--- config.mk ---
export PLATFORM = ihp-sg13g2
export DESIGN_NAME = uart_rx
export DESIGN_NICKNAME = d
export VERILOG_FILES = /design/src/rtl/uart_pkg.sv /design/src/rtl/uart_sync.sv /design/src/rtl/uart_rx.sv
export SDC_FILE = /design/constraint.sdc
export NUM_CORES = 1
export LEC_CHECK = 0
export ABC_AREA = 0
export ABC_CLOCK_PERIOD_IN_PS = 1600
export BUFFER_PORTS_ARGS = -buffer_cell sg13g2_buf_2
export CORE_MARGIN = 24
export CORE_UTILIZATION = 25
export DETAILED_ROUTE_END_ITERATION = 10
export GPL_ROUTABILITY_DRIVEN = 0
export MAX_ROUTING_LAYER = Metal4
export PLACE_DENSITY = 0.41
export SETUP_SLACK_MARGIN = 0.05
export SLEW_MARGIN = 10
export SYNTH_ARGS = -nofsm -noshare
export SYNTH_HDL_FRONTEND = slang
export SYNTH_SLANG_ARGS = --single-unit
--- constraint.sdc ---
create_clock -name clk -period 1.6 [get_ports clk]
set_input_delay 0.08 -clock clk [delete_from_list [all_inputs] [get_ports clk]]
set_output_delay 0.08 -clock clk [all_outputs]
set_load 0.05 [all_outputs]
--- src/rtl/uart_pkg.sv ---
// Shared UART definitions: receiver state encoding and the default bit period.
package uart_pkg;

    localparam int CLKS_PER_BIT_DEFAULT = 10;

    typedef enum logic [2:0] {
        IDLE  = 3'd0,
        START = 3'd1,
        DATA  = 3'd2,
        STOP  = 3'd3,
        BREAK = 3'd4
    } uart_rx_state_t;

endpackage

--- src/rtl/uart_sync.sv ---
// Two-flop synchronizer for a single asynchronous bit; both flops reset to RESET_VAL.
module uart_sync #(
    parameter logic RESET_VAL = 1'b1
) (
    input  logic clk,
    input  logic rst_n,
    input  logic d,
    output logic q
);

    logic meta;

    always_ff @(posedge clk) begin
        if (!rst_n) begin
            meta <= RESET_VAL;
            q    <= RESET_VAL;
        end else begin
            meta <= d;
            q    <= meta;
        end
    end

endmodule

--- src/rtl/uart_rx.sv ---
// 8N1 UART receiver: mid-bit sampling, FIFO write pulse, framing-error and overrun pulses.
module uart_rx
    import uart_pkg::*;
#(
    parameter int CLKS_PER_BIT = CLKS_PER_BIT_DEFAULT
) (
    input  logic       clk,
    input  logic       rst_n,
    input  logic       rxd,
    input  logic       fifo_full,
    output logic [7:0] rx_data,
    output logic       rx_valid,
    output logic       frame_err,
    output logic       overrun,
    output logic       busy,
    output logic [2:0] state
);

    localparam int CNT_W = (CLKS_PER_BIT > 1) ? $clog2(CLKS_PER_BIT) : 1;
    localparam logic [CNT_W-1:0] MID  = CNT_W'(CLKS_PER_BIT / 2 - 1);
    localparam logic [CNT_W-1:0] LAST = CNT_W'(CLKS_PER_BIT - 1);

    uart_rx_state_t   state_q, state_next;
    logic [CNT_W-1:0] cnt, cnt_next;
    logic [2:0]       idx, idx_next;
    logic [7:0]       shreg, shreg_next;
    logic [7:0]       data_next;
    logic             valid_next, ferr_next, ovr_next;
    logic             rxs;

    uart_sync #(.RESET_VAL(1'b1)) u_sync (
        .clk   (clk),
        .rst_n (rst_n),
        .d     (rxd),
        .q     (rxs)
    );

    always_ff @(posedge clk) begin
        if (!rst_n) begin
            state_q   <= IDLE;
            cnt       <= '0;
            idx       <= '0;
            shreg     <= '0;
            rx_data   <= '0;
            rx_valid  <= 1'b0;
            frame_err <= 1'b0;
            overrun   <= 1'b0;
        end else begin
            state_q   <= state_next;
            cnt       <= cnt_next;
            idx       <= idx_next;
            shreg     <= shreg_next;
            rx_data   <= data_next;
            rx_valid  <= valid_next;
            frame_err <= ferr_next;
            overrun   <= ovr_next;
        end
    end

    always_comb begin
        state_next = state_q;
        cnt_next   = cnt;
        idx_next   = idx;
        shreg_next = shreg;
        data_next  = rx_data;
        valid_next = 1'b0;
        ferr_next  = 1'b0;
        ovr_next   = 1'b0;
        case (state_q)
            IDLE: begin
                if (!rxs) begin
                    state_next = START;
                    cnt_next   = '0;
                end
            end
            START: begin
                if (cnt == MID) begin
                    if (rxs) begin
                        state_next = IDLE;
                    end else begin
                        state_next = DATA;
                        cnt_next   = '0;
                        idx_next   = '0;
                    end
                end else begin
                    cnt_next = cnt + CNT_W'(1);
                end
            end
            DATA: begin
                if (cnt == LAST) begin
                    cnt_next   = '0;
                    shreg_next = {rxs, shreg[7:1]};
                    if (idx == 3'd7) state_next = STOP;
                    else             idx_next   = idx + 3'd1;
                end else begin
                    cnt_next = cnt + CNT_W'(1);
                end
            end
            STOP: begin
                // fifo_full only matters here, in the single stop-sample cycle
                if (cnt == LAST) begin
                    cnt_next = '0;
                    if (!rxs) begin
                        ferr_next  = 1'b1;
                        state_next = BREAK;
                    end else if (fifo_full) begin
                        ovr_next   = 1'b1;
                        state_next = IDLE;
                    end else begin
                        valid_next = 1'b1;
                        data_next  = shreg;
                        state_next = IDLE;
                    end
                end else begin
                    cnt_next = cnt + CNT_W'(1);
                end
            end
            BREAK: begin
                if (rxs) state_next = IDLE;
            end
            default: state_next = IDLE;
        endcase
    end

    assign busy  = (state_q != IDLE);
    assign state = state_q;

endmodule

==> reports/metrics.yaml, run 1 <==
place_hpwl_mm: 3.671
start_util_pct: 26.13
drive_gt1_share_pct: 13.14
worstPathRequired_ns: 1.70
post-cts-setup-buffers: 0
dieArea_um2: 23830
ioPinCount: 19
drtAntennaViolNets: 0
avgSynthCellArea_um2: 16.45
clock-root-buffer: "buf_4"
die_h_um: 154.4
cap_violations: 0
drv_fanout: 0
grt_use_total_pct: 4.318
syn_inst: 172
yosysWarnings: 1
clk_latency_ns: 0.22
rsz0062_at_grt: "no"
fmax_mhz: 737.0
cts_tree: "built"
cp_max_fo: 8
avgRoutedWirePerCell_um: 21.14
fp.coreArea_um2: 10830
h-tree-depth: 3
finalWirelength_mm: 4.989
via_per_inst: 5.466
rows: 27
path_clk_slew_ns: 0.04
whs_path_depth: 3
mappedNetlistArea_um2: 2829
hold_class: "in -> reg"
drtIter0Drc: 42
crit_path_start_kind: "flip-flop"
die_w_um: 154.4
cellPowerDensity_nw_per_um2: 526.9
post-route-min-period_ns: 1.357
ys_types: 28
max-vdd-ir-drop_mv: 4.165
tightest_slew_ns: 0.2522
final_cell_mix: "31 x dfrbpq_1, 31 x tiehi, 26 x nand2_1"
skew_ns: 0.005041
outcome: "finished clean"
cts_hold_buf: 0
taps: 0
worstPathArrival_ns: 1.45
grt_remaining_overflow: 0
drc: 0
cts_buffer_depth: 2
tns_ns: 0
io_buffers: 18
end_kind: "flip-flop"
fill_cells: 745
grt_max_degree: 9
fin_nets: 241
grt_pass1_vias: 1356
critical_path_class: "reg -> reg"
finalCritPeriodShare_pct: 84.80
antennaDiodeCount: 0
ys_seq_area_share_pct: 53.69
syn_to_final_growth_pct: 18.67
dp_worst_setup_slack_ns: 0.2597
fin_ws_ns: 0.2432
ff2ff_path_depth: 6
antenna_found_initial: 0
leakage_uw: 0.4730
dr.pass1.iters: 4
relSlewSlack_pct: 89.94
clock-sinks: 31
slew_violations: 0
final-setup-viol-count: 0
cts_resized: 0
numCtsBuffers: 9
grt_pass1_wl_mm: 7.984
synth-seq-cells: 31
hold_viol: 0
num_vias: 1290
## final timing paths
path                        endpoint  slack, ns                   start
min reg2reg      u_sync.q$_SDFF_PN1_       0.27  u_sync.meta$_SDFF_PN1_
min               overrun$_SDFF_PN0_       0.03               fifo_full
max reg2reg  rx_data[2]$_SDFFE_PN0P_       0.24     cnt[0]$_SDFFE_PN0P_
max          rx_data[2]$_SDFFE_PN0P_       0.24     cnt[0]$_SDFFE_PN0P_
## state kept, by name (all words and copies together) (netlist names)
signal,flops
overrun,1
u_sync.q,1
u_sync.meta,1
frame_err,1
state,3
shreg,8
cnt,4
idx,3
rx_data,8
rx_valid,1
## logic make-up (layout without fill, tap and decap cells)
family / Yosys count / count (layout) / synth area share, %
AO/OA/AOI/OAI: 34 / 34 / 11.93
buffers and inverters: 15 / 49 / 4.875
flip-flops: 31 / 31 / 53.69
multiplexers: 3 / 3 / 1.924
other: 1 / 31 / 0.2566
AND/OR/NAND/NOR: 88 / 88 / 27.33
## power breakdown
| part | internal, uW | switching (uW) |
|---|---|---|
| clock | 207 | 187 |
| combinational | 105 | 159 |
| sequential | 1080 | 30.9 |
| total | 1390 | 377 |
## synthesized netlist by cell type, drive strengths merged
cell type / n / area, um^2
or4: 1 / 14.52
nand2: 26 / 188.7
nor2b: 3 / 30.84
and3: 1 / 12.70
nor2: 9 / 72.58
nand4: 3 / 32.66
a21o: 4 / 50.80
or2: 2 / 18.14
tiehi: 1 / 7.258
and4: 1 / 14.52
dfrbpq: 31 / 1519
a221oi: 2 / 29.03
mux2: 3 / 54.43
a21oi: 21 / 190.5
and2: 9 / 81.65
nor3: 6 / 61.69
buf: 8 / 99.79
inv: 7 / 38.10
a22oi: 2 / 21.70
o21ai: 5 / 45.36
nand3: 12 / 108.9
nand2b: 15 / 136.1
## final cells by class
type | count | area [um^2] | share of cell area, %
Clock buffer | 9 | 130.6 | 3.892
Clock inverter | 1 | 5.443 | 0.1622
Tie cell | 31 | 225.0 | 6.703
Inverter | 7 | 38.10 | 1.135
Timing Repair Buffer | 32 | 274.0 | 8.162
Multi-Input combinational cell | 125 | 1165 | 34.70
Sequential cell | 31 | 1519 | 45.24
## routing by layer
| layer | GRT usage (%) | routed length, um | up-vias | share of wire [%] |
|---|---|---|---|---|
| Metal1 | - | - | 703 | - |
| Metal2 | 7.159 | 2480 | 581 | 50 |
| Metal3 | 5.454 | 2486 | 6 | 50 |
| Metal4 | 0 | 22 | 0 | 0.44 |
| Metal5 | - | 0 | - | 0 |
## worst max-delay path, cell delays in order (launching register included)
cell and delay, ns:
dfrbpq_1 0.25, nor2b_2 0.17, nand4_1 0.23, nor3_2 0.24, buf_1 0.19, nand2_1 0.08
a21oi_1 0.07
## per-stage QoR
stage	cells	cell area, um^2	util (%)	hold WS, ns	power [uW]
after floorplan	202	3046	-	0.1666	1315
after global placement	225	3204	29.60	0.2417	1389
after detailed placement	225	3204	29.60	0.2466	1383
after CTS	235	3340	30.85	0.005521	1788
after global routing	236	3357	31.00	0.01884	1864
final	236	3357	31.00	0.03109	1768
Power figures use the tool's default switching activity.
==> run 2, diff against run 1 <==
--- a/config.mk
+++ b/config.mk
@@ -6,14 +6,14 @@
 export NUM_CORES = 1
 export LEC_CHECK = 0
 export ABC_AREA = 0
-export ABC_CLOCK_PERIOD_IN_PS = 1600
+export ABC_CLOCK_PERIOD_IN_PS = 1180
 export BUFFER_PORTS_ARGS = -buffer_cell sg13g2_buf_2
 export CORE_MARGIN = 24
 export CORE_UTILIZATION = 25
 export DETAILED_ROUTE_END_ITERATION = 10
 export GPL_ROUTABILITY_DRIVEN = 0
 export MAX_ROUTING_LAYER = Metal4
-export PLACE_DENSITY = 0.41
+export PLACE_DENSITY = 0.42
 export SETUP_SLACK_MARGIN = 0.05
 export SLEW_MARGIN = 10
 export SYNTH_ARGS = -nofsm -noshare
==> constraint.sdc (replaced) <==
create_clock -name clk -period 1.18 [get_ports clk]
set_input_delay 0.059 -clock clk [delete_from_list [all_inputs] [get_ports clk]]
set_output_delay 0.059 -clock clk [all_outputs]
set_load 0.05 [all_outputs]
==> run 2 against run 1 <==
Global-route usage grew 0.20 points. Core utilization grew 3.2 points. Routed wire length grew 5.6%. Non-clock buffer count grew 22. Combinational power grew 65%. Worst setup slack lost 0.18 ns. Clock skew is essentially flat. Clock power grew 53%. Power grew 44%. Die area is the same.
==> reports/metrics.yaml, run 2 (same netlist as run 1, synthesis figures left out) <==
start_util_pct: 26.13  # unchanged
drv_fanout: 0  # unchanged
grt_remaining_overflow: 0  # unchanged
outcome: "finished clean"
dp_cells: 232  # +3.1%
netSwitchingPower_uw: 537.7  # +43%
tns_ns: 0  # unchanged
dr.pass1.iters: 4  # unchanged
rows: 27  # unchanged
antennaDiodeCount: 0  # unchanged
finalWirelength_mm: 5.266  # +5.6%
fin_ws_ns: 0.06561  # -0.1776 ns
crit_path_start_kind: "flip-flop"
avgRoutedWirePerCell_um: 19.95  # -5.6%
fill_cells: 751  # +0.81%
cp_max_fo: 8  # unchanged
layout_commonest_cell: "buf_1"
worstPathArrival_ns: 1.22  # -0.23 ns
leakage_uw: 0.4531  # -4.2%
ff2ff_path_depth: 6  # unchanged
num_vias: 1334  # +3.4%
finalCoreUtilization_pct: 34.15  # +3.2 points
max-vdd-ir-drop_mv: 4.508  # +8.2%
pwr-share-clk_pct: 23.7  # +1.4 points
cp-startpoint: "state[0]$_SDFFE_PN0P_"
fp.coreArea_um2: 10830  # unchanged
metal3WireLength_mm: 2.246  # -9.7%
rsz0062_at_grt: "yes"
cellPowerDensity_nw_per_um2: 687.2  # +30%
holdWs_ns: 0.01286  # -0.01823 ns
fin_nets: 263  # +9.1%
antenna_found_initial: 0  # unchanged
crit_chain: "nor2b_2, nand4_1, nor3_2, buf_8, nand2b_1, a21oi_1"
hold_viol: 0  # unchanged
ioPinCount: 19  # unchanged
skew_ns: 0.005151  # +0.0001098 ns
timing.rr.start: "state[0]$_SDFFE_PN0P_"
die_h_um: 154.4  # unchanged
globalRoute.busiestLayer: "Metal2"
reg_top3: "rx_data: 8 flops, shreg: 8 flops, cnt: 4 flops"
drtAntennaViolNets: 0  # unchanged
slew_violations: 0  # unchanged
final-setup-viol-count: 0  # unchanged
cp_slowest_cell: "dfrbpq_2"
wl_metal4_um: 34  # +55%
numCtsBuffers: 9  # unchanged
whs_path_depth: 3  # unchanged
hold_class: "in -> reg"
grt_use_total_pct: 4.520  # +0.20 points
end_kind: "flip-flop"
drc: 0  # unchanged
ff_latch_area_um2: 1531  # +0.84%
metal3_usage_pct: 5.278  # -0.18 points
dp_worst_setup_slack_ns: 0.01550  # -0.2442 ns
grt_util_metal2_pct: 7.961  # +0.80 points
path_clk_slew_ns: 0.04  # about the same
cap_violations: 0  # unchanged
instances_no_fill: 264  # +12%
max_stage_delay_ns: 0.22  # -0.03 ns
taps: 0  # unchanged
h-tree-depth: 3  # unchanged
wl_metal2_mm: 2.986  # +20%
via_per_inst: 5.053  # -7.6%
grt_pass1_wl_mm: 8.517  # +6.7%
worstPathRequired_ns: 1.28  # -0.42 ns
reg2reg_to: "rx_data[7]$_SDFFE_PN0P_"
cts_buffer_depth: 2  # unchanged
clock-root-buffer: "buf_4"
multiInputGateArea_um2: 1216  # +4.4%
grt_max_degree: 9  # unchanged
drtIter0Drc: 62  # +48%
metal4_usage_pct: 0.09546  # +0.095 points
clk_latency_ns: 0.22  # about the same
regToRegSetupSlack_ns: 0.07  # -0.18 ns
final_cell_mix: "32 x buf_1, 31 x tiehi, 24 x dfrbpq_1"
die_w_um: 154.4  # unchanged
hp-start: "fifo_full"
min_to: "overrun$_SDFF_PN0_"
finalCritPeriodShare_pct: 94.44  # +9.6 points
syn_to_final_growth_pct: 30.72
p_seq_share_pct: 59.2  # -3.6 points
tightest_slew_ns: 0.2039  # -0.04827 ns
fmax_mhz: 897.3  # +22%
power.internal_uw: 2003  # +44%
place_hpwl_mm: 3.901  # +6.3%
clock-sinks: 31  # unchanged
cts_tree: "built"
grt_pass1_vias: 1413  # +4.2%
critical_path_class: "reg -> reg"
drive_gt1_share_pct: 22.73  # +9.6 points
relSlewSlack_pct: 91.87  # +1.9 points
power_frac_comb_pct: 17.1  # +2.2 points
swShare_pct: 21.16  # -0.13 points
dieArea_um2: 23830  # unchanged
io_buffers: 18  # unchanged
post-route-min-period_ns: 1.114  # -0.2424 ns
-- run 2: cell count changes in the layout (fill, tap and decap cells not counted), moves of 2 or more --
cell | before | now
nor2b_1 | 2 | 0
buf_1 | 13 | 32
buf_8 | 0 | 4
a21oi_2 | 0 | 3
a21oi_1 | 21 | 18
dfrbpq_1 | 31 | 24
buf_2 | 18 | 23
dfrbpq_2 | 0 | 7
nand2_1 | 26 | 20
nor2b_2 | 1 | 3
nand2_2 | 0 | 6
-- run 2: cell type report --
cell class / instances / area share (%)
multi-input cells: 125 / 32.88
clock buffers: 15 / 4.710
inverters: 7 / 1.030
repair buffers: 54 / 13.74
flip-flops and latches: 31 / 41.41
tie cells: 31 / 6.084
clock inverters: 1 / 0.1472
-- run 2: per-layer routing --
layer,share of wire [%],vias up
Metal1,-,756
Metal2,57,569
Metal3,43,9
Metal4,0.65,0
Metal5,0,-
-- run 2: per-stage QoR --
step,power (uW),instance area (um^2)
5_1_grt,2674,3698
3_5_place_dp,1890,3266
2_1_floorplan,1788,3066
6_report,2541,3698
4_1_cts,2513,3482
3_3_place_gp,1898,3266
-- run 2: power by group through the flow --
stage	combinational, uW	sequential, uW	clock [uW]
3_3_place_gp	372	1530	0
5_1_grt	484	1510	685
2_1_floorplan	247	1540	0
3_5_place_dp	369	1520	0
6_report	435	1500	603
4_1_cts	379	1500	629
-- run 2: critical path: cells and delay by family (launching register included) --
family / cells / cell delay, ns
AOI/OAI and AO/OA: 1 / 0.05
buffers and inverters: 1 / 0.14
DFF: 1 / 0.22
and+or+nand+nor: 4 / 0.56
-- run 2: timing repair --
action / CTS / global route
resized for setup: 3 / 26
hold buffers: 1 / 0
pin swaps: 2 / 16
setup buffers: 2 / 13
endpoints found under the setup margin: 6 / 21
hold endpoints to repair: 1 / 0
-- run 2: how the worst max path moves through the flow --
stage	to	depth (start not counted)	slack (ns)
3_3_place_gp	rx_data[2]$_SDFFE_PN0P_	6	0.03
4_1_cts	idx[2]$_SDFFE_PN0P_	6	0.05
6_report	rx_data[7]$_SDFFE_PN0P_	6	0.07
5_1_grt	rx_data[5]$_SDFFE_PN0P_	6	0.008
3_5_place_dp	rx_data[2]$_SDFFE_PN0P_	6	0.02
2_1_floorplan	state[1]$_SDFFE_PN0P_	7	-0.03
==> run 3, diff against run 2 <==
==> constraint.sdc (replaced) <==
create_clock -name clk -period 1.18 [get_ports clk]
set_input_delay 0.059 -clock clk [delete_from_list [all_inputs] [get_ports clk]]
set_output_delay 0.059 -clock clk [all_outputs]
set_load 0.01 [all_outputs]
==> run 3 against run 2 <==
Clock power decreased by 1%. Clock skew up 0.0013 ns. Largest power group unchanged. Core utilization is 1.2 points lower. Maximum frequency grew 1.6%. Flip-flop and latch count unchanged. Via count is 1.6% lower. Routed wire length down 2.3%. Worst setup slack better by 0.017 ns.
==> reports/metrics.yaml, run 3 (same netlist as run 1, synthesis figures left out) <==
outcome: "finished clean"
worstPathArrival_ns: 1.20  # -0.02 ns
grt_use_total_pct: 4.266  # -0.25 points
hold_class: "in -> reg"
drive_gt1_share_pct: 19.46  # -3.3 points
drtAntennaViolNets: 0  # unchanged
drc: 0  # unchanged
grt_remaining_overflow: 0  # unchanged
cellPowerDensity_nw_per_um2: 690.4  # +0.47%
power_frac_comb_pct: 15.1  # -2.0 points
leakage_uw: 0.4602  # +1.6%
clock-sinks: 31  # unchanged
antenna_found_initial: 0  # unchanged
antennaDiodeCount: 0  # unchanged
avgRoutedWirePerCell_um: 20.02  # +0.38%
relSlewSlack_pct: 93.62  # +1.8 points
layout_commonest_cell: "tiehi"
fin_area_um2: 3567  # -3.5%
start_util_pct: 26.13  # unchanged
h-tree-depth: 3  # unchanged
power.internal_uw: 1973  # -1.5%
hold_viol: 0  # unchanged
finalWirelength_mm: 5.146  # -2.3%
end_kind: "flip-flop"
clk_latency_ns: 0.22  # about the same
ff2ff_path_depth: 6  # unchanged
regToRegSetupSlack_ns: 0.08  # +0.02 ns
cts_tree: "built"
dieArea_um2: 23830  # unchanged
fp.coreArea_um2: 10830  # unchanged
swShare_pct: 19.88  # -1.3 points
clock-root-buffer: "buf_4"
tightest_slew_ns: 0.1600  # -0.04389 ns
dr.pass1.iters: 4  # unchanged
die_h_um: 154.4  # unchanged
finalCritPeriodShare_pct: 93.00  # -1.4 points
timing.rr.start: "cnt[3]$_SDFFE_PN0P_"
numCtsBuffers: 9  # unchanged
rows: 27  # unchanged
max-vdd-ir-drop_mv: 3.965  # -12%
crit_path_start_kind: "flip-flop"
pwr-share-clk_pct: 24.2  # +0.5 points
drv_fanout: 0  # unchanged
skew_ns: 0.006438  # +0.001288 ns
reg2reg_to: "state[1]$_SDFFE_PN0P_"
die_w_um: 154.4  # unchanged
p_seq_share_pct: 60.7  # +1.5 points
dp_cells: 236  # +1.7%
min_to: "overrun$_SDFF_PN0_"
place_hpwl_mm: 3.872  # -0.76%
place_area_um2: 3297  # +0.94%
final_cell_mix: "31 x tiehi, 27 x buf_2, 26 x dfrbpq_1"
critical_path_class: "reg -> reg"
post-route-min-period_ns: 1.097  # -0.01705 ns
via_per_inst: 5.105  # +1.0%
hp-start: "fifo_full"
instances_no_fill: 257  # -2.7%
worstPathRequired_ns: 1.28  # about the same
fmax_mhz: 911.3  # +1.6%
rsz0062_at_grt: "yes"
slew_violations: 0  # unchanged
final-setup-viol-count: 0  # unchanged
netSwitchingPower_uw: 489.6  # -9.0%
grt_pass1_wl_mm: 8.006  # -6.0%
grt_pass1_vias: 1348  # -4.6%
tns_ns: 0  # unchanged
cp_max_fo: 4  # -4
num_vias: 1312  # -1.6%
reg_top3: "rx_data: 8 flops, shreg: 8 flops, cnt: 4 flops"
dp_worst_setup_slack_ns: 0.03756  # +0.02206 ns
ioPinCount: 19  # unchanged
cap_violations: 0  # unchanged
cts_buffer_depth: 2  # unchanged
fin_ws_ns: 0.08266  # +0.01705 ns
io_buffers: 18  # unchanged
holdWs_ns: 0.01132  # -0.001537 ns
fill_cells: 747  # -0.53%
path_clk_slew_ns: 0.04  # about the same
syn_to_final_growth_pct: 26.11
taps: 0  # unchanged
whs_path_depth: 3  # unchanged
drtIter0Drc: 39  # -37%
grt_max_degree: 9  # unchanged
fin_nets: 257  # -2.3%
-- run 3: cell types whose count changed in the layout (fill, tap and decap cells not counted), moves of 2 or more --
cell and change:
a21oi_1 +3, nand2_2 -5, dfrbpq_2 -2, buf_2 +4, buf_8 -4, nand2_1 +5, a21oi_2 -3, buf_1 -9
dfrbpq_1 +2
-- run 3: power by group through the flow --
stage | sequential, uW | clock (uW) | combinational, uW
after detailed placement | 1510 | 0 | 347
after global routing | 1500 | 672 | 413
after floorplan | 1510 | 0 | 223
after CTS | 1490 | 632 | 353
final | 1500 | 595 | 372
after global placement | 1510 | 0 | 350
-- run 3: critical path, stage by stage, from the launching register on --
cell and delay, ns:
dfrbpq_1 0.21, buf_2 0.10, nand2b_1 0.09, o21ai_1 0.11
a21o_1 0.13, and4_1 0.17, mux2_1 0.17
-- run 3: what timing repair did --
| item | CTS | global route |
|---|---|---|
| hold buffers | 2 | 0 |
| setup endpoints to repair | 2 | 21 |
| setup buffers | 0 | 4 |
| pin swaps | 0 | 6 |
| resized for setup | 2 | 10 |
| cloned | 0 | 0 |
| hold endpoints to repair | 2 | 0 |
-- run 3: layer usage --
| layer | global-route usage, % | vias to the layer above | wire, um |
|---|---|---|---|
| Metal5 | - | - | 0 |
| Metal4 | 0 | 0 | 56 |
| Metal3 | 5.131 | 9 | 2317 |
| Metal2 | 7.407 | 554 | 2772 |
| Metal1 | - | 749 | - |
-- run 3: cell type report --
type | instances | area, um^2 | share of cell area, %
clock buffer | 14 | 166.9 | 4.680
clock inverter | 1 | 5.443 | 0.1526
inverter | 7 | 38.10 | 1.068
multi-input combinational | 125 | 1181 | 33.11
sequential | 31 | 1528 | 42.83
tie | 31 | 225.0 | 6.307
timing repair buffer | 48 | 422.8 | 11.85
-- run 3: stage by stage --
stage	util [%]	total power, uW
6_report	32.95	2463
5_1_grt	32.95	2582
4_1_cts	32.38	2478
3_5_place_dp	30.45	1855
3_3_place_gp	30.45	1859
2_1_floorplan	-	1736
-- run 3: how the worst max path moves through the flow --
stage                                from                 endpoint  slack (ns)  cells after the start
global placement      cnt[0]$_SDFFE_PN0P_    state[1]$_SDFFE_PN0P_      -0.004                      6
finish                cnt[3]$_SDFFE_PN0P_    state[1]$_SDFFE_PN0P_        0.08                      6
global route          cnt[0]$_SDFFE_PN0P_  rx_data[5]$_SDFFE_PN0P_        0.02                      6
CTS                   cnt[0]$_SDFFE_PN0P_    state[1]$_SDFFE_PN0P_        0.06                      6
detailed placement    cnt[0]$_SDFFE_PN0P_    state[1]$_SDFFE_PN0P_        0.04                      6
floorplan           state[2]$_SDFFE_PN0P_    state[1]$_SDFFE_PN0P_        0.05                      7
